Note: the PDK is modified. The flow below ran on IHP SG13G2 with a modified .lib file, in which the cells' delays, pin capacitances and power were randomly rescaled. The results are therefore not those of the original IHP SG13G2. The other PDK files (.lef, .gds, wire RC) are unchanged.

--- src/rtl/multicycle_control_fsm.sv ---
`default_nettype none
// multicycle_control_fsm: RV32I multicycle control unit driving the shared ALU/memory datapath.
// Revision 1.0
module multicycle_control_fsm #(
  parameter int STATE_W = 4
) (
  input  logic               clk,
  input  logic               reset,
  input  logic [6:0]         op,
  input  logic [2:0]         funct3,
  input  logic               funct7b5,
  input  logic               Zero,
  output logic               PCWrite,
  output logic               AdrSrc,
  output logic               MemWrite,
  output logic               IRWrite,
  output logic               RegWrite,
  output logic [1:0]         ResultSrc,
  output logic [1:0]         ALUSrcA,
  output logic [1:0]         ALUSrcB,
  output logic [1:0]         ImmSrc,
  output logic [2:0]         ALUControl,
  output logic               illegal_instr,
  output logic [STATE_W-1:0] state
);

  typedef enum logic [STATE_W-1:0] {
    FETCH    = STATE_W'(0),
    DECODE   = STATE_W'(1),
    MEMADR   = STATE_W'(2),
    MEMREAD  = STATE_W'(3),
    MEMWB    = STATE_W'(4),
    MEMWRITE = STATE_W'(5),
    EXECR    = STATE_W'(6),
    EXECI    = STATE_W'(7),
    ALUWB    = STATE_W'(8),
    BEQ      = STATE_W'(9),
    JAL      = STATE_W'(10)
  } state_t;

  localparam logic [6:0] OP_LW  = 7'b0000011;
  localparam logic [6:0] OP_SW  = 7'b0100011;
  localparam logic [6:0] OP_R   = 7'b0110011;
  localparam logic [6:0] OP_I   = 7'b0010011;
  localparam logic [6:0] OP_BEQ = 7'b1100011;
  localparam logic [6:0] OP_JAL = 7'b1101111;

  state_t     state_q;
  state_t     state_d;
  logic       funct3_ok;
  logic       op_legal;
  logic       pc_update;
  logic       branch;
  logic [2:0] alu_funct;

  assign funct3_ok = (funct3 == 3'b000) || (funct3 == 3'b010) ||
                     (funct3 == 3'b110) || (funct3 == 3'b111);

  // Only R/I opcodes carry a funct3 that can make an otherwise known opcode illegal.
  always_comb begin
    case (op)
      OP_LW, OP_SW, OP_BEQ, OP_JAL: op_legal = 1'b1;
      OP_R, OP_I:                   op_legal = funct3_ok;
      default:                      op_legal = 1'b0;
    endcase
  end

  always_comb begin
    state_d = FETCH;
    case (state_q)
      FETCH:  state_d = DECODE;
      DECODE: begin
        case (op)
          OP_LW, OP_SW: state_d = MEMADR;
          OP_R:         state_d = funct3_ok ? EXECR : FETCH;
          OP_I:         state_d = funct3_ok ? EXECI : FETCH;
          OP_BEQ:       state_d = BEQ;
          OP_JAL:       state_d = JAL;
          default:      state_d = FETCH;
        endcase
      end
      MEMADR:             state_d = op[5] ? MEMWRITE : MEMREAD;
      MEMREAD:            state_d = MEMWB;
      EXECR, EXECI, JAL:  state_d = ALUWB;
      default:            state_d = FETCH;
    endcase
  end

  always_ff @(posedge clk or posedge reset) begin
    if (reset) state_q <= FETCH;
    else       state_q <= state_d;
  end

  assign state = state_q;

  // Subtract only for R-type with funct7b5; I-type addi ignores instr[30].
  always_comb begin
    case (funct3)
      3'b000:  alu_funct = (op[5] && funct7b5) ? 3'b001 : 3'b000;
      3'b010:  alu_funct = 3'b101;
      3'b110:  alu_funct = 3'b011;
      3'b111:  alu_funct = 3'b010;
      default: alu_funct = 3'b000;
    endcase
  end

  always_comb begin
    case (op)
      OP_SW:   ImmSrc = 2'b01;
      OP_BEQ:  ImmSrc = 2'b10;
      OP_JAL:  ImmSrc = 2'b11;
      default: ImmSrc = 2'b00;
    endcase
  end

  always_comb begin
    AdrSrc        = 1'b0;
    MemWrite      = 1'b0;
    IRWrite       = 1'b0;
    RegWrite      = 1'b0;
    ResultSrc     = 2'b00;
    ALUSrcA       = 2'b00;
    ALUSrcB       = 2'b00;
    ALUControl    = 3'b000;
    illegal_instr = 1'b0;
    pc_update     = 1'b0;
    branch        = 1'b0;
    case (state_q)
      FETCH: begin
        IRWrite   = 1'b1;
        ALUSrcB   = 2'b10;
        ResultSrc = 2'b10;
        pc_update = 1'b1;
      end
      DECODE: begin
        ALUSrcA       = 2'b01;
        ALUSrcB       = 2'b01;
        illegal_instr = ~op_legal;
      end
      MEMADR: begin
        ALUSrcA = 2'b10;
        ALUSrcB = 2'b01;
      end
      MEMREAD: AdrSrc = 1'b1;
      MEMWB: begin
        ResultSrc = 2'b01;
        RegWrite  = 1'b1;
      end
      MEMWRITE: begin
        AdrSrc   = 1'b1;
        MemWrite = 1'b1;
      end
      EXECR: begin
        ALUSrcA    = 2'b10;
        ALUControl = alu_funct;
      end
      EXECI: begin
        ALUSrcA    = 2'b10;
        ALUSrcB    = 2'b01;
        ALUControl = alu_funct;
      end
      ALUWB: RegWrite = 1'b1;
      BEQ: begin
        ALUSrcA    = 2'b10;
        ALUControl = 3'b001;
        branch     = 1'b1;
      end
      JAL: begin
        ALUSrcA   = 2'b01;
        ALUSrcB   = 2'b10;
        pc_update = 1'b1;
      end
      default: ;
    endcase
    // Enables must drop the instant reset rises, before the state register is seen to change.
    if (reset) begin
      MemWrite      = 1'b0;
      IRWrite       = 1'b0;
      RegWrite      = 1'b0;
      illegal_instr = 1'b0;
      pc_update     = 1'b0;
      branch        = 1'b0;
    end
  end

  assign PCWrite = pc_update | (branch & Zero);

endmodule
`default_nettype wire

--- config.mk ---
export PLATFORM = ihp-sg13g2
export DESIGN_NAME = multicycle_control_fsm
export DESIGN_NICKNAME = d
export VERILOG_FILES = /design/src/rtl/multicycle_control_fsm.sv
export SDC_FILE = /design/constraint.sdc
export NUM_CORES = 1
export LEC_CHECK = 0
export BUFFER_PORTS_ARGS = -buffer_cell sg13g2_buf_2
export CAP_MARGIN = 40
export CORE_AREA = 18 18 81 84
export CTS_CLUSTER_DIAMETER = 50
export DETAILED_ROUTE_END_ITERATION = 10
export DIE_AREA = 0 0 99 102
export GPL_ROUTABILITY_DRIVEN = 0
export LIB_FILES = /design/modified/sg13g2_stdcell_typ_1p20V_25C.lib
export MAX_ROUTING_LAYER = Metal4
export PLACE_DENSITY = 0.47
export SKIP_CTS_REPAIR_TIMING = 1
export SLEW_MARGIN = 30
export SYNTH_ARGS = -nofsm -noshare
export SYNTH_HDL_FRONTEND = slang
export SYNTH_SLANG_ARGS = --single-unit
--- constraint.sdc ---
create_clock -name clk -period 0.8 [get_ports clk]
set_input_delay 0.08 -clock clk [delete_from_list [all_inputs] [get_ports clk]]
set_output_delay 0.08 -clock clk [all_outputs]
set_load 0.1 [all_outputs]
--- ihp-sg13g2_excerpts/config.mk ---
# Some lines of ihp-sg13g2/config.mk
# The design's config.mk overrides what is set with ?=.
export DONT_USE_CELLS += \
sg13g2_lgcp_1 \
sg13g2_sighold \
sg13g2_slgcp_1 \
sg13g2_dfrbp_2
export IO_PLACER_V ?= Metal2
export IO_PLACER_H ?= Metal3
export CORE_MARGIN ?= 17.5
export PLACE_DENSITY ?= 0.65
export MIN_ROUTING_LAYER    ?= Metal2
export MAX_ROUTING_LAYER    ?= Metal5
--- ihp-sg13g2_excerpts/tech.lef ---
# Some lines of ihp-sg13g2/lef/sg13g2_tech.lef
LAYER Metal1
  TYPE ROUTING ;
  DIRECTION HORIZONTAL ;
  PITCH 0.42 ;
  WIDTH 0.16 ;
END Metal1
LAYER Metal2
  TYPE ROUTING ;
  DIRECTION VERTICAL ;
  PITCH 0.48 ;
  WIDTH 0.20 ;
END Metal2
LAYER Metal3
  TYPE ROUTING ;
  DIRECTION HORIZONTAL ;
  PITCH 0.42 ;
  WIDTH 0.20 ;
END Metal3
LAYER Metal4
  TYPE ROUTING ;
  DIRECTION VERTICAL ;
  PITCH 0.48 ;
  WIDTH 0.20 ;
END Metal4
LAYER Metal5
  TYPE ROUTING ;
  DIRECTION HORIZONTAL ;
  PITCH 0.42 ;
  WIDTH 0.20 ;
END Metal5
# Some lines of ihp-sg13g2/lef/sg13g2_stdcell.lef
SITE CoreSite
  CLASS CORE ;
  SIZE 0.48 BY 3.78 ;
END CoreSite
--- ihp-sg13g2_excerpts/setRC.tcl ---
# Some lines of ihp-sg13g2/setRC.tcl
# Resistance in kohm and capacitance in pF, per um of wire. Final timing uses extracted values instead.
set_layer_rc -layer Metal2 -resistance 2.53519E-03 -capacitance 1.69121E-04
set_layer_rc -layer Metal3 -resistance 1.54329E-03 -capacitance 1.82832E-04
set_layer_rc -layer Metal4 -resistance 6.31424E-04 -capacitance 1.66454E-04
set_layer_rc -layer Metal5 -resistance 6.84051E-04 -capacitance 8.57431E-05
set_wire_rc -signal -resistance 2.07259E-03 -capacitance 1.73072E-04
set_wire_rc -clock -resistance 2.48603E-03 -capacitance 1.44812E-04
--- ihp-sg13g2_excerpts/modified/cells.lib ---
/* Modified .lib (not the original IHP SG13G2 values) */
/* An excerpt, not the whole library; the values are the modified ones that the flow read. It holds,
   for a selection of cell families, the type with the most total area after synthesis of the first
   run. Some cells of the worst setup path after synthesis of the first run are included. Some of
   that path's arcs have their delay table, with only the index points near the path's slews and
   loads. The other tables are samples, cut to their first index points. Other cells, attributes and
   tables are omitted. */
/* /design/modified/sg13g2_stdcell_typ_1p20V_25C.lib (modified) */
library (sg13g2_stdcell_typ_1p20V_25C) {
  delay_model : table_lookup;
  capacitive_load_unit (1,pf);
  leakage_power_unit : "1pW";
  time_unit : "1ns";
  voltage_unit : "1V";
  nom_voltage : 1.2;
  power_lut_template (POWER_7x7ds1) {
    variable_1 : input_transition_time;
    variable_2 : total_output_net_capacitance;
  }
  lu_table_template (TIMING_DELAY_7x7ds1) {
    variable_1 : input_net_transition;
    variable_2 : total_output_net_capacitance;
  }
  power_lut_template (passive_POWER_7x1ds1) {
    variable_1 : input_transition_time;
  }
  cell (sg13g2_a21oi_1) {
    area : 9.072;
    cell_leakage_power : 267.876;
    pin (Y) {
      direction : "output";
      function : "!((A1*A2)+B1)";
      timing () {
        related_pin : "A1";
        timing_sense : negative_unate;
        timing_type : combinational;
        cell_rise (TIMING_DELAY_7x7ds1) {
          index_1 ("0.0186, 0.0966, 0.174");
          index_2 ("0.001, 0.0234, 0.039");
          values ( \
            "0.0243933, 0.0929256, 0.139743", \
            "0.0377769, 0.109804, 0.156842", \
            "0.045103, 0.123995, 0.171631" \
          );
        }
      }
      internal_power () {
        related_pin : "B1";
        rise_power (POWER_7x7ds1) {
          index_1 ("0.0186, 0.0966");
          index_2 ("0.001, 0.0234");
          values ( \
            "0.00189611, 0.00227442", \
            "0.00184585, 0.00206401" \
          );
        }
      }
    }
    pin (A1) {
      direction : "input";
      capacitance : 0.00226044;
    }
    pin (A2) {
      direction : "input";
      capacitance : 0.00228712;
    }
    pin (B1) {
      direction : "input";
      capacitance : 0.00215872;
    }
  }
  cell (sg13g2_and2_1) {
    area : 9.072;
    cell_leakage_power : 371.547;
    pin (X) {
      direction : "output";
      function : "(A*B)";
      timing () {
        related_pin : "A";
        timing_sense : positive_unate;
        timing_type : combinational;
        cell_rise (TIMING_DELAY_7x7ds1) {
          index_1 ("0.0186, 0.0966");
          index_2 ("0.001, 0.0234, 0.039");
          values ( \
            "0.053701, 0.109416, 0.144816", \
            "0.0797746, 0.136278, 0.171616" \
          );
        }
      }
    }
    pin (A) {
      direction : "input";
      capacitance : 0.00205947;
    }
    pin (B) {
      direction : "input";
      capacitance : 0.00205426;
    }
  }
  cell (sg13g2_buf_4) {
    area : 14.5152;
    pin (X) {
      direction : "output";
      function : "A";
      timing () {
        related_pin : "A";
        timing_sense : positive_unate;
        timing_type : combinational;
        cell_rise (TIMING_DELAY_7x7ds1) {
          index_1 ("0.0966, 0.174, 0.3294");
          index_2 ("0.001, 0.0936");
          values ( \
            "0.0990546, 0.166632", \
            "0.125021, 0.194774", \
            "0.163694, 0.238169" \
          );
        }
      }
    }
    pin (A) {
      direction : "input";
      capacitance : 0.00307278;
    }
  }
  cell (sg13g2_buf_8) {
    area : 23.5872;
    cell_leakage_power : 1891.04;
    pin (X) {
      direction : "output";
      function : "A";
      internal_power () {
        related_pin : "A";
        rise_power (POWER_7x7ds1) {
          index_1 ("0.0186, 0.0966");
          index_2 ("0.001, 0.1872");
          values ( \
            "0.0354298, 0.0394818", \
            "0.0347318, 0.0375357" \
          );
        }
      }
    }
    pin (A) {
      direction : "input";
      capacitance : 0.0071096;
    }
  }
  cell (sg13g2_dfrbpq_1) {
    area : 48.9888;
    cell_leakage_power : 1235.45;
    pin (Q) {
      direction : "output";
      function : "IQ";
      timing () {
        related_pin : "CLK";
        timing_sense : non_unate;
        timing_type : rising_edge;
        cell_rise (TIMING_DELAY_7x7ds1) {
          index_1 ("0.0186, 0.0966, 0.174");
          index_2 ("0.0648, 0.108, 0.18");
          values ( \
            "0.245822, 0.333087, 0.478487", \
            "0.273492, 0.360815, 0.506307", \
            "0.292126, 0.379422, 0.524856" \
          );
        }
      }
    }
    pin (CLK) {
      direction : "input";
      capacitance : 0.00307434;
      internal_power () {
        rise_power (passive_POWER_7x1ds1) {
          index_1 ("0.0186, 0.0966");
          values ( \
            "0.00695948, 0.00671611" \
          );
        }
      }
    }
    pin (D) {
      direction : "input";
      capacitance : 0.00157578;
    }
    pin (RESET_B) {
      direction : "input";
      capacitance : 0.00564619;
    }
    ff (IQ,IQN) {
      clear : "RESET_B'";
      clocked_on : "CLK";
      next_state : "D";
    }
  }
  cell (sg13g2_inv_1) {
    area : 5.4432;
    cell_leakage_power : 118.446;
    pin (Y) {
      direction : "output";
      function : "!(A)";
      timing () {
        related_pin : "A";
        timing_sense : negative_unate;
        timing_type : combinational;
        cell_rise (TIMING_DELAY_7x7ds1) {
          index_1 ("0.0186, 0.0966");
          index_2 ("0.001, 0.0234");
          values ( \
            "0.0201534, 0.083199", \
            "0.0390367, 0.124831" \
          );
        }
      }
    }
    pin (A) {
      direction : "input";
      capacitance : 0.00289612;
    }
  }
  cell (sg13g2_nand2b_1) {
    area : 9.072;
    cell_leakage_power : 263.667;
    pin (Y) {
      direction : "output";
      function : "!(!A_N*B)";
      timing () {
        related_pin : "A_N";
        timing_sense : positive_unate;
        timing_type : combinational;
        cell_rise (TIMING_DELAY_7x7ds1) {
          index_1 ("0.0186, 0.0966, 0.174");
          index_2 ("0.001, 0.0234, 0.039");
          values ( \
            "0.0270867, 0.0611328, 0.0837637", \
            "0.0444294, 0.0787722, 0.1015", \
            "0.055367, 0.090024, 0.112716" \
          );
        }
      }
    }
    pin (A_N) {
      direction : "input";
      capacitance : 0.00179374;
    }
    pin (B) {
      direction : "input";
      capacitance : 0.0024203;
    }
  }
  cell (sg13g2_nor3_1) {
    area : 9.072;
    cell_leakage_power : 210.136;
    pin (Y) {
      direction : "output";
      function : "!(A+B+C)";
    }
    pin (A) {
      direction : "input";
      capacitance : 0.00243889;
    }
    pin (B) {
      direction : "input";
      capacitance : 0.00244803;
    }
    pin (C) {
      direction : "input";
      capacitance : 0.002348;
    }
  }
  cell (sg13g2_nor4_1) {
    area : 10.8864;
    pin (Y) {
      direction : "output";
      function : "!(A+B+C+D)";
      timing () {
        related_pin : "D";
        timing_sense : negative_unate;
        timing_type : combinational;
        cell_rise (TIMING_DELAY_7x7ds1) {
          index_1 ("0.0186, 0.0966");
          index_2 ("0.039, 0.0648, 0.108");
          values ( \
            "0.393069, 0.620341, 1.00049", \
            "0.412819, 0.640803, 1.02133" \
          );
        }
      }
    }
    pin (A) {
      direction : "input";
      capacitance : 0.00241927;
    }
    pin (B) {
      direction : "input";
      capacitance : 0.00243243;
    }
    pin (C) {
      direction : "input";
      capacitance : 0.00240759;
    }
    pin (D) {
      direction : "input";
      capacitance : 0.0022944;
    }
  }
  cell (sg13g2_o21ai_1) {
    area : 9.072;
    cell_leakage_power : 174.763;
    pin (Y) {
      direction : "output";
      function : "!((A1+A2)*B1)";
      timing () {
        related_pin : "A1";
        timing_sense : negative_unate;
        timing_type : combinational;
        cell_rise (TIMING_DELAY_7x7ds1) {
          index_1 ("0.0186, 0.0966, 0.174");
          index_2 ("0.001, 0.0234, 0.039");
          values ( \
            "0.0394365, 0.13194, 0.195281", \
            "0.0562555, 0.151059, 0.214566", \
            "0.0671916, 0.167421, 0.231161" \
          );
        }
      }
    }
    pin (A1) {
      direction : "input";
      capacitance : 0.00300068;
    }
    pin (A2) {
      direction : "input";
      capacitance : 0.00297313;
    }
    pin (B1) {
      direction : "input";
      capacitance : 0.00285657;
    }
  }
  cell (sg13g2_or2_1) {
    area : 9.072;
    cell_leakage_power : 175.789;
    pin (X) {
      direction : "output";
      function : "(A+B)";
      timing () {
        related_pin : "A";
        timing_sense : positive_unate;
        timing_type : combinational;
        cell_rise (TIMING_DELAY_7x7ds1) {
          index_1 ("0.0186, 0.0966");
          index_2 ("0.001, 0.0234");
          values ( \
            "0.052421, 0.113777", \
            "0.0869833, 0.148826" \
          );
        }
      }
    }
    pin (A) {
      direction : "input";
      capacitance : 0.00207375;
    }
    pin (B) {
      direction : "input";
      capacitance : 0.00192958;
    }
  }
  cell (sg13g2_xnor2_1) {
    area : 14.5152;
    cell_leakage_power : 469.388;
    pin (Y) {
      direction : "output";
      function : "!(A^B)";
      timing () {
        related_pin : "A";
        timing_sense : non_unate;
        timing_type : combinational;
        cell_fall (TIMING_DELAY_7x7ds1) {
          index_1 ("0.0186, 0.0966, 0.174");
          index_2 ("0.001, 0.0234");
          values ( \
            "0.0469913, 0.139394", \
            "0.0748418, 0.175117", \
            "0.0930635, 0.206035" \
          );
        }
      }
    }
    pin (A) {
      direction : "input";
      capacitance : 0.00579044;
    }
    pin (B) {
      direction : "input";
      capacitance : 0.00524096;
    }
  }
}
# results with the modified .lib
==> After elaboration in Yosys (flattened, before gate mapping) <==
Index checks and enable logic that the tools add are counted.
{ "word_totals": {"out_inout_bits": 21, "ff_bits": 4} }
{ "classes": {"eq_ne": 19, "n_mux": 26, "bitwise_logic": 3, "reduce_logical": 17} }
{ "op_table": {"columns": ["operator", "count"], "rows": [
  ["one-hot mux 4 bit (5 select lines)", 2],
  ["== test 4 x 3 -> 1 bit (second input constant)", 4],
  ["== test 7 x 6 -> 1 bit (second input constant)", 2],
  ["== test 7 bit (second input constant)", 2],
  ["two-way mux 1 bit", 14],
  ["OR reduction 2 bit", 7],
  ["== test 4 bit (second input constant)", 3],
  ["one-hot mux 2 bit (2 select lines)", 3],
  ["one-hot mux 3 bit (4 select lines)", 1],
  ["two-way mux 3 bit", 3],
  ["== test 4 x 2 -> 1 bit (second input constant)", 2],
  ["OR reduction 4 bit", 2],
  ["== test 7 x 2 -> 1 bit (second input constant)", 1],
  ["== test 7 x 5 -> 1 bit (second input constant)", 1],
  ["== test 3 bit (second input constant)", 2],
  ["one-hot mux 2 bit (3 select lines)", 1],
  ["one-hot mux 3 bit (2 select lines)", 1],
  ["OR reduction 3 bit", 2],
  ["== test 4 x 1 -> 1 bit (second input constant)", 1],
  ["logical NOT 4 bit", 1],
  ["== test 3 x 2 -> 1 bit (second input constant)", 1],
  ["logical NOT 3 bit", 1],
  ["logical OR 1 bit", 3],
  ["one-hot mux 1 bit (2 select lines)", 1],
  ["4 further kinds", 4]
]} }

==> Logic depth before layout (Yosys ltp) <==
Gate-level depths: netlist of the first run.
{ "depth": {"depth_word": 8, "ltp_mapped": 5, "ltp_nobuf": 4} }

==> Worst setup path after synthesis of the first run <==
OpenSTA, ideal clock, no wires.
{ "synth_path": {"path_kind": "register to output", "start": "register state_q[2], in the netlist state[2]", "end": "output RegWrite", "arrival_time_ns": 1.513, "path_stages_with_launch": 4, "slack_ns": -0.793, "path_cell_list": "dfrbpq_1 -> buf_4 -> xnor2_1 -> nor4_1"} }
{ "synth_via": {"elab_chain_cells": 4, "word_cells_on_any_way": 5, "classes_between": "eq/ne (2); mux (2); reduce/logical (1)"} }
{ "synth_lines": {"columns": ["element", "line", "text"], "rows": [
  ["from (decl)", "48", "state_t state_q;"],
  ["from (signal assigned)", "91", "else state_q <= state_d;"],
  ["== test 4 x 3 -> 1 bit / == test 4 bit (equally long branches)", "128", "case (state_q)"],
  ["OR reduction 2 bit (no source line) *", null, null],
  ["two-way mux 1 bit *", "128", null],
  ["two-way mux 1 bit *", "176", "if (reset) begin"],
  ["to (decl)", "17", "output logic RegWrite,"]
]} }
Mark *: on every way between the ends. The rest lies on a longest branch, timed or not.

==> Final worst setup path of the first run <==
{ "layout_path": {"start": "register state_q[3], in the netlist state[3]", "end": "output illegal_instr"} }
{ "layout_via": {"elab_chain_cells": 3} }
{ "layout_lines": {"columns": ["element", "line", "text"], "rows": [
  ["== test 4 x 1 -> 1 bit", "128", null],
  ["two-way mux 1 bit", "128", null],
  ["two-way mux 1 bit", "176", null],
  ["to (decl)", "23", "output logic illegal_instr,"]
]} }
Every way passes these cells.

==> Use of the excerpt's cells after synthesis of the first run <==
{ "synth_cell_usage": {"columns": ["lib_cell", "count", "area_um2"], "rows": [
  ["dfrbpq_1", 4, 196.0],
  ["a21oi_1", 8, 72.6],
  ["buf_8", 3, 70.8],
  ["nor3_1", 7, 63.5],
  ["buf_4", 4, 58.1],
  ["nand2b_1", 6, 54.4],
  ["xnor2_1", 3, 43.5],
  ["o21ai_1", 4, 36.3],
  ["nor4_1", 3, 32.7],
  ["and2_1", 3, 27.2],
  ["inv_1", 4, 21.8],
  ["or2_1", 2, 18.1],
  ["other types (14)", 36, 357.4],
  ["total", 87, 1052.3]
]} }

==> Cell delays on the worst setup path before layout of the first run <==
OpenSTA, ideal clock, no wires.
{ "synth_launch": {"path_kind": "register to output", "launch_clock_arrival_ns": 0.0000} }
{ "synth_path_arcs": {"columns": ["lib_cell", "pins", "edges", "in_slew_ns", "fanout", "load_pF", "arc_delay_ns", "t_out_ns"], "rows": [
  ["dfrbpq_1", "CLK->Q", "rise->rise", 0.0000, 4, 0.1071, 0.3247, 0.3247],
  ["buf_4", "A->X", "rise->rise", 0.3203, 10, 0.0340, 0.1878, 0.5126],
  ["xnor2_1", "A->Y", "rise->fall", 0.0548, 1, 0.0022, 0.0651, 0.5777],
  ["nor4_1", "D->Y", "fall->rise", 0.0363, 1, 0.1000, 0.9348, 1.5125]
]} }
{ "synth_capture": {"arrival_time_ns": 1.5125, "required_ns": 0.7200, "slack_ns": -0.7925} }

# results with the modified .lib
==> impl_metrics.ini, run 1 <==
[run_status]
outcome = complete, no violations

[placed_design]
dp_hpwl_mm = 2.519
post-place-cells = 126
buffer_ports.inserted = 34
dp_slack_ns = 0.04316

[timing]
crit_share_post_route_pct = 95.49
fin_worst_skew_ns = 0.0009960
finalHoldViolCount = 0
layout_setup_ws_ns = 0.03607
worstMarginPinSlew_ns = 0.1928
report.final.setup_viol = 0
max_fanout_violation_count = 0
max_clock_freq_mhz = 1309
setup_repair_after_global_routing_missed_its_margin = yes
final.min_clock_period_ns = 0.7639
timing.max_slew.rel_slack_pct = 92.31
slew_violations = 0

[clock_network]
cts_buffers = 3
htreeDepth = 1
clk_latency_ns = 0.12
cts_tree = done
clockBufferDepth = 2
clk_pin_slew_worst_paths_ns = 0.03
cts_root_buf = sg13g2_buf_2
clock-sinks = 4

[worst_setup_path]
crit_type = flop to output pin
critical_path.startpoint_type = flop
path_cells = or2_1, nor4_2, buf_8
critical_path.max_fanout = 8
worst_setup_path_end_kind = output pin
worst_path_max_delay_cell = sg13g2_dfrbpq_2
required_time_of_the_worst_setup_path_ns = 0.72
worst-endpoint-arrival_ns = 0.68
crit_path_max_incr_delay_ns = 0.16

[yosys]
synth_top_area_share_pct = 18.62
synth_cells = 87
synth_sequential_area_ratio_pct = 18.62
synth_top_cells_by_area = sg13g2_dfrbpq_1, sg13g2_a21oi_1, sg13g2_buf_8
synth_ff_type = sg13g2_dfrbpq_1
synth.net_count = 101
synth_area_leader_cell = sg13g2_dfrbpq_1
ys_seq_elements = 4
synth-warning-count = 1
mappedNetlistArea_sq_um = 1052
yosysUniqueCellTypes = 26
syn-mean-instance-area_sq_um = 12.10

[cells_and_area]
mostFrequentLayoutCells = sg13g2_buf_2, sg13g2_a21oi_1, sg13g2_buf_8
layout.cells.non_filler = 129
final_common_cell = sg13g2_buf_2
largest_register_ff_count = 4
area_growth_pct = 52.41
nNetsFinal = 145
antenna-diode-count = 0
drive_gt1_share_pct = 50.39

[global_routing]
grt.metal2_usage_pct = 9.920
globalRouteOverflowTotal = 0
grt_max_degree = 9
initial_antenna_violation_count = 0
first_global_vias = 752
groute.layer.metal3.usage_pct = 6.912
global_route.usage.total_pct = 5.716
grtUsagemetal4_pct = 0
global_route.peak_usage_layer = Metal2
grt_pass1_wl_mm = 4.629

[die]
design.die.area_sq_um = 10100
tapCellCount = 0
dieWidth_microns = 99
rows = 17
start_util_pct = 26.24
core_region_sq_um = 4010
top_level_port_count = 35
chipHeight_microns = 102

[hold_path]
worst_hold_check_path_type = input pin to flop

[drt]
route.detailed.drc = 0
routed_via_density = 5.519
postRouteWirelength_mm = 2.890
route.metal4.wl_microns = 34
wirelength_metal2_mm = 1.511
wire_per_inst_microns = 22.40
num_vias = 712
residual_antenna_violating_net_count_after_detailed_routing = 0
first_iter_violations = 30
detail_route.first_pass.iterations = 4
metal3WireLength_mm = 1.344

[power]
vdd.ir_drop.worst_mv = 10.59
switchingPower_mw = 1.000
share_clk_of_total_power_pct = 6.9
internal_power_uw = 699.9
cellPowerDensity_nw_per_um2 = 1060
p_sw_share_pct = 58.82
combinationalPowerShare_pct = 79.2
leakagePower_nw = 312.5
power.share.sequential_pct = 13.9

[run]
max_cap_viols = 0
-- routing by layer --
layer | part of all wire [%] | vias to the layer above
Metal5 | 0 | -
Metal3 | 47 | 6
Metal2 | 52 | 321
Metal4 | 1.2 | 0
Metal1 | - | 385
-- logic make-up after synthesis --
kind of cell	after synthesis	synth area share [%]
xor+xnor	4	5.517
simple gates	53	47.59
buf+inv	11	14.31
compound gates	15	13.96
flops	4	18.62
-- path summary, 6_finish.rpt --
kind	startpoint	to	cells past startpoint	slack (ns)
hold / removal	op[4]	state[0]	3	0.11
hold reg to reg	state[1]	state[0]	1	0.22
max in group asynchronous	reset	state[2]	3	0.50
setup reg to reg	state[3]	state[1]	5	0.19
min in group asynchronous	reset	state[1]	3	0.28
setup / recovery	state[3]	illegal_instr	3	0.04
-- synthesized netlist by cell type (all sizes together), types with 4 or more instances --
master and number:
nand3 4, nor2b 5, inv 4, buf 7
dfrbpq 4, nor4 5, o21ai 4, nand2 7
a21oi 8, nand2b 6, nor2 9, nor3 7
-- power by group through the flow --
stage	combinational, mW	sequential, mW	clock, mW
6_report	1.35	0.236	0.117
5_1_grt	1.42	0.246	0.135
4_1_cts	1.17	0.237	0.118
3_5_place_dp	1.17	0.238	0
3_3_place_gp	1.17	0.238	0
2_1_floorplan	0.979	0.317	0
-- worst max-delay path: cells and delay by family, from the launching register on --
kind,cells,cell delay (ns)
buffers and inverters,1,0.12
AND/OR/NAND/NOR,2,0.28
flip-flops,1,0.16
-- cell type report --
| class | instances | area [sq um] |
|---|---|---|
| timing repair buffer | 46 | 558.8 |
| sequential | 4 | 203.2 |
| clock buffer | 3 | 27.22 |
| inverter | 4 | 21.77 |
| fill | 272 | 2406 |
| multi-input combinational | 72 | 792.9 |
-- metrics by stage --
stage	hold slack [ns]	TNS [ns]	cell area (sq um)	util, %	total power [mW]
CTS	0.1065	-0.2397	1442	35.97	1.525
floorplan	0.1409	-1.473	1192	-	1.296
global placement	0.2065	0	1415	35.29	1.405
detailed placement	0.2126	0	1415	35.29	1.405
global route	0.1078	-0.01966	1604	40.00	1.801
finish	0.1061	0	1604	40.00	1.700
No activity file was read; power rests on OpenSTA's default activity.
==> inputs of run 2 (changes only) <==
--- a/config.mk
+++ b/config.mk
@@ -5,6 +5,7 @@
 export SDC_FILE = /design/constraint.sdc
 export NUM_CORES = 1
 export LEC_CHECK = 0
+export ABC_AREA = 1
 export BUFFER_PORTS_ARGS = -buffer_cell sg13g2_buf_2
 export CAP_MARGIN = 40
 export CORE_AREA = 18 18 81 84
@@ -14,7 +15,7 @@
 export GPL_ROUTABILITY_DRIVEN = 0
 export LIB_FILES = /design/modified/sg13g2_stdcell_typ_1p20V_25C.lib
 export MAX_ROUTING_LAYER = Metal4
-export PLACE_DENSITY = 0.47
+export PLACE_DENSITY = 0.43
 export SKIP_CTS_REPAIR_TIMING = 1
 export SLEW_MARGIN = 30
 export SYNTH_ARGS = -nofsm -noshare
# results with the modified .lib
==> run 2 against run 1 <==
Effect of this change: wire length decreased by 12%; count of clock-buffer cells in the layout unchanged; maximum frequency up 2.7%; area after synthesis shrank 15%; synthesized cell count is 1.1% higher; clock skew up 0.00058 ns; non-clock buffer count shrank 10; via count shrank 15%; clock power hardly changed; worst hold slack better by 0.0064 ns; die area unchanged; design area decreased by 16%; highest routed layer is now Metal3.
==> impl_metrics.ini, run 2 <==
[run_status]
outcome = complete, no violations

[drt]
detail_route.first_pass.iterations = 3
postRouteWirelength_mm = 2.554
num_vias = 607
route.detailed.drc = 0
routed_via_density = 4.817
wire_per_inst_microns = 20.27
first_iter_violations = 27
residual_antenna_violating_net_count_after_detailed_routing = 0

[global_routing]
first_global_vias = 717
globalRouteOverflowTotal = 0
initial_antenna_violation_count = 0
grt_pass1_wl_mm = 4.305
grt_max_degree = 8
global_route.usage.total_pct = 5.313

[yosys]
synth_top_cells_by_area = sg13g2_dfrbpq_1, sg13g2_nand2_1, sg13g2_nand3_1
mappedNetlistArea_sq_um = 892.7
syn-mean-instance-area_sq_um = 10.14
synth-warning-count = 1
synth_sequential_area_ratio_pct = 21.95
yosysUniqueCellTypes = 18
synth_ff_type = sg13g2_dfrbpq_1
synth.net_count = 102
synth_area_leader_cell = sg13g2_dfrbpq_1
synthMostInstantiatedCell = sg13g2_nand2_1
synth_top_area_share_pct = 21.95
netlist_top_cells_count = sg13g2_nand2_1, sg13g2_inv_1, sg13g2_nand3_1
synth_cells = 88
ys_seq_elements = 4

[worst_setup_path]
critical_path_buf_inv_count = 2
timing.rr.end = state[3]
path_cells = inv_4, nor2_2, nand2_2, nor4_2, buf_4
worst-r2r-cell-count = 4
worst_setup_path_end_kind = output pin
crit_path_max_incr_delay_ns = 0.16
worst_path_max_delay_cell = sg13g2_buf_4
worst-endpoint-arrival_ns = 0.66
regToRegStartpoint = state[0]
critical_path.max_fanout = 4
r2r_setup_slack_ns = 0.31
crit_type = flop to output pin
required_time_of_the_worst_setup_path_ns = 0.72
path_delay_family = simple AND/OR/NAND/NOR gates
critical_path.startpoint_type = flop

[cells_and_area]
mostFrequentLayoutCells = sg13g2_buf_2, sg13g2_nand2_1, sg13g2_inv_1
largest_register_ff_count = 4
final_common_cell = sg13g2_buf_2
area_growth_pct = 50.81
nNetsFinal = 142
antenna-diode-count = 0
fillerInstances = 291
drive_gt1_share_pct = 48.41

[clock_network]
htreeDepth = 1
cts_buffers = 3
cts_tree = done
clockBufferDepth = 2
cts_root_buf = sg13g2_buf_2
clock-sinks = 4
clk_latency_ns = 0.12
clk_pin_slew_worst_paths_ns = 0.03

[timing]
timing.max_slew.rel_slack_pct = 92.42
max_fanout_violation_count = 0
slew_violations = 0
final.min_clock_period_ns = 0.7437
fin_worst_skew_ns = 0.001576
max_clock_freq_mhz = 1345
finalHoldViolCount = 0
worstMarginPinSlew_ns = 0.1902
finalSetupTns_ns = 0
report.final.setup_viol = 0
crit_share_post_route_pct = 92.97

[placed_design]
dp_hpwl_mm = 2.231
buffer_ports.inserted = 34

[run]
max_cap_viols = 0

[power]
vdd.ir_drop.worst_mv = 16.55
leakagePower_nw = 327.9
cellPowerDensity_nw_per_um2 = 1127
overall_power_mw = 1.517

[die]
top_level_port_count = 35
start_util_pct = 22.26
chipHeight_microns = 102
tapCellCount = 0
design.die.area_sq_um = 10100
core_region_sq_um = 4010
rows = 17
dieWidth_microns = 99

[hold_path]
whs_endpoint = state[2]
min_from = op[5]
worst_hold_check_path_type = input pin to flop
holdPathStages = 3
-- run 2: cell count changes in the layout (fill, tap and decap cells not counted), sizes merged, moves of 5 or more --
cell and delta:
nand2 +16, buf -10, nor3 -5, nand3 +5
inv +14
-- run 2: final cells by class --
| class | count | area (sq um) | area share [%] |
|---|---|---|---|
| multi-input cells | 65 | 607.8 | 45.15 |
| repair buffers | 36 | 397.4 | 29.51 |
| flip-flops and latches | 4 | 203.2 | 15.09 |
| inverters | 18 | 110.7 | 8.221 |
| clock buffers | 3 | 27.22 | 2.022 |
-- run 2: power breakdown --
| group | internal (mW) | switching, mW |
|---|---|---|
| registers | 0.201 | 0.0332 |
| clock network | 0.0702 | 0.0496 |
| logic | 0.288 | 0.874 |
-- run 2: per-stage QoR --
stage / utilization [%] / setup slack (ns) / cells / hold slack, ns / area [sq um]
after floorplan: - / -0.1893 / 88 / 0.1508 / 938.0
after global placement: 30.86 / 0.09143 / 123 / 0.2377 / 1237
after detailed placement: 30.86 / 0.1174 / 123 / 0.2344 / 1237
after CTS: 31.54 / -0.01744 / 126 / 0.1114 / 1265
after global routing: 33.57 / -0.01348 / 126 / 0.1282 / 1346
final: 33.57 / 0.05627 / 126 / 0.1125 / 1346
-- run 2: how the worst max path moves through the flow --
stage,startpoint,to,slack (ns),cells past startpoint
finish,state[2],ALUControl[2],0.06,5
global route,state[2],ALUControl[2],-0.01,5
detailed placement,state[0],PCWrite,0.12,5
CTS,state[0],PCWrite,-0.02,5
global placement,state[0],PCWrite,0.09,5
floorplan,state[0],PCWrite,-0.19,6
-- run 2: routing by layer --
metal | routed length (microns) | global-route usage [%]
Metal4 | 0 | 0
Metal2 | 1477 | 9.638
Metal3 | 1077 | 6.094
Metal5 | 0 | -
-- run 2: worst reg2reg max path: stages, from the launching register on --
cell and delay, ns:
sg13g2_dfrbpq_2 0.15, sg13g2_buf_1 0.09, sg13g2_nor3_2 0.11, sg13g2_nor2_1 0.04, sg13g2_nand2_1 0.02
-- run 2: kinds of logic after synthesis --
group	share of synthesized area [%]
flip-flops	21.95
AO/OA/AOI/OAI	8.740
AND/OR/NAND/NOR	54.67
buffers and inverters	14.63
==> inputs of run 3 (changes only) <==
--- a/config.mk
+++ b/config.mk
@@ -15,7 +15,6 @@
 export GPL_ROUTABILITY_DRIVEN = 0
 export LIB_FILES = /design/modified/sg13g2_stdcell_typ_1p20V_25C.lib
 export MAX_ROUTING_LAYER = Metal4
-export PLACE_DENSITY = 0.43
 export SKIP_CTS_REPAIR_TIMING = 1
 export SLEW_MARGIN = 30
 export SYNTH_ARGS = -nofsm -noshare
# results with the modified .lib
==> run 3 against run 2 <==
Effect of this change: core utilization fell by 0.23 points; total power shrank 3.1%; first-iteration DRC count increased by 81%; worst hold slack worse by 0.0051 ns; global-route usage fell by 0.16 points; critical path depth is 1 lower; sequential power about the same; maximum frequency fell by 3.0%; register-to-register slack improved by 0.03 ns; final cell count is the same; count of clock-buffer cells in the layout stayed put; critical path type unchanged; largest cell class unchanged; highest routed layer is now Metal4.
==> impl_metrics.ini, run 3 (synthesized netlist as in run 2, its figures left out) <==
[timing]
final.min_clock_period_ns = 0.7666
worstMarginPinSlew_ns = 0.1924
finalHoldViolCount = 0
slew_violations = 0
max_clock_freq_mhz = 1304
timing.max_slew.rel_slack_pct = 92.33
crit_share_post_route_pct = 95.82
max_fanout_violation_count = 0
fin_worst_skew_ns = 0.002942
report.final.setup_viol = 0

[clock_network]
cts_root_buf = sg13g2_buf_2
clock-sinks = 4
clk_latency_ns = 0.12
cts_buffers = 3
clk_pin_slew_worst_paths_ns = 0.03
cts_tree = done
htreeDepth = 1
clockBufferDepth = 2

[global_routing]
global_route.usage.total_pct = 5.155
first_global_vias = 646
grt_pass1_wl_mm = 4.039
grt_max_degree = 9
globalRouteOverflowTotal = 0
initial_antenna_violation_count = 0

[power]
p_sw_share_pct = 65.08
internal_power_uw = 513.0
power.share.sequential_pct = 16.0
vdd.ir_drop.worst_mv = 6.640
share_clk_of_total_power_pct = 8.4
overall_power_mw = 1.470
cellPowerDensity_nw_per_um2 = 1099
leakagePower_nw = 330.1
combinationalPowerShare_pct = 75.6
switchingPower_uw = 956.6

[cells_and_area]
antenna-diode-count = 0
nNetsFinal = 142
final_common_cell = sg13g2_buf_2
drive_gt1_share_pct = 48.41
largest_register_ff_count = 4
fillerInstances = 289
mostFrequentLayoutCells = sg13g2_buf_2, sg13g2_nand2_1, sg13g2_inv_1
area_growth_pct = 49.80
final_util_pct = 33.35

[die]
start_util_pct = 22.26
rows = 17
tapCellCount = 0
top_level_port_count = 35
chipHeight_microns = 102
design.die.area_sq_um = 10100
dieWidth_microns = 99
core_region_sq_um = 4010

[hold_path]
min_from = op[5]
holdPathStages = 3
worst_hold_check_path_type = input pin to flop
whs_endpoint = state[2]

[worst_setup_path]
required_time_of_the_worst_setup_path_ns = 0.72
r2r_setup_slack_ns = 0.34
critical_path.max_fanout = 8
regToRegStartpoint = state[1]
worst-r2r-cell-count = 5
worst_setup_path_end_kind = output pin
critical_path.startpoint_type = flop
worst-endpoint-arrival_ns = 0.69
crit_type = flop to output pin
timing.rr.end = state[2]

[drt]
residual_antenna_violating_net_count_after_detailed_routing = 0
routed_via_density = 5.317
detail_route.first_pass.iterations = 4
num_vias = 670
route.detailed.drc = 0
postRouteWirelength_mm = 2.688
wire_per_inst_microns = 21.33
first_iter_violations = 49

[run]
max_cap_viols = 0

[placed_design]
buffer_ports.inserted = 34
dp_hpwl_mm = 2.292

[run_status]
outcome = complete, no violations
-- run 3: changes by cell type in the layout (fill, tap and decap cells not counted) --
| cell | change |
|---|---|
| sg13g2_buf_4 | +1 |
| sg13g2_buf_8 | -1 |
-- run 3: worst max path at each step --
stage	startpoint	depth (start not counted)	to
2_1_floorplan	state[0]	6	PCWrite
3_3_place_gp	state[0]	5	PCWrite
3_5_place_dp	state[0]	5	PCWrite
4_1_cts	state[2]	5	ALUControl[2]
5_1_grt	state[2]	5	MemWrite
6_report	state[0]	4	MemWrite
-- run 3: final cells by class --
type,instances,area (sq um),area share [%]
clock buffers,3,27.22,2.035
inverters,18,110.7,8.277
multi-input cells,65,607.8,45.45
flip-flops and latches,4,203.2,15.20
repair buffers,36,388.3,29.04
-- run 3: metrics by stage --
step	std cells	cell area [sq um]	setup TNS, ns	hold WS [ns]	worst slack, ns
CTS	126	1265	-0.008893	0.1001	-0.004796
finish	126	1337	0	0.1075	0.03341
global route	126	1337	-0.01895	0.1133	-0.01895
detailed placement	123	1237	0	0.2280	0.1287
global placement	123	1237	0	0.2288	0.1343
floorplan	88	938.0	-0.6971	0.1508	-0.1893
-- run 3: power by group through the flow --
stage               clock [mW]  combinational [mW]  sequential (mW)
floorplan                    0               0.782            0.320
global placement             0                1.04            0.233
detailed placement           0                1.04            0.236
CTS                      0.127                1.05            0.235
global route             0.142                1.16            0.240
finish                   0.123                1.11            0.235
-- run 3: critical path: stages (launching register included) --
cell             delay, ns
sg13g2_dfrbpq_2       0.16
sg13g2_buf_1          0.09
sg13g2_nand3_1        0.07
sg13g2_nor2_2         0.05
sg13g2_buf_2          0.19
-- run 3: routing by layer --
layer / wire length (microns) / share of wire [%] / track usage, %
Metal5: 0 / 0 / -
Metal4: 98 / 3.6 / 0
Metal3: 1078 / 40 / 5.165
Metal2: 1511 / 56 / 10.30
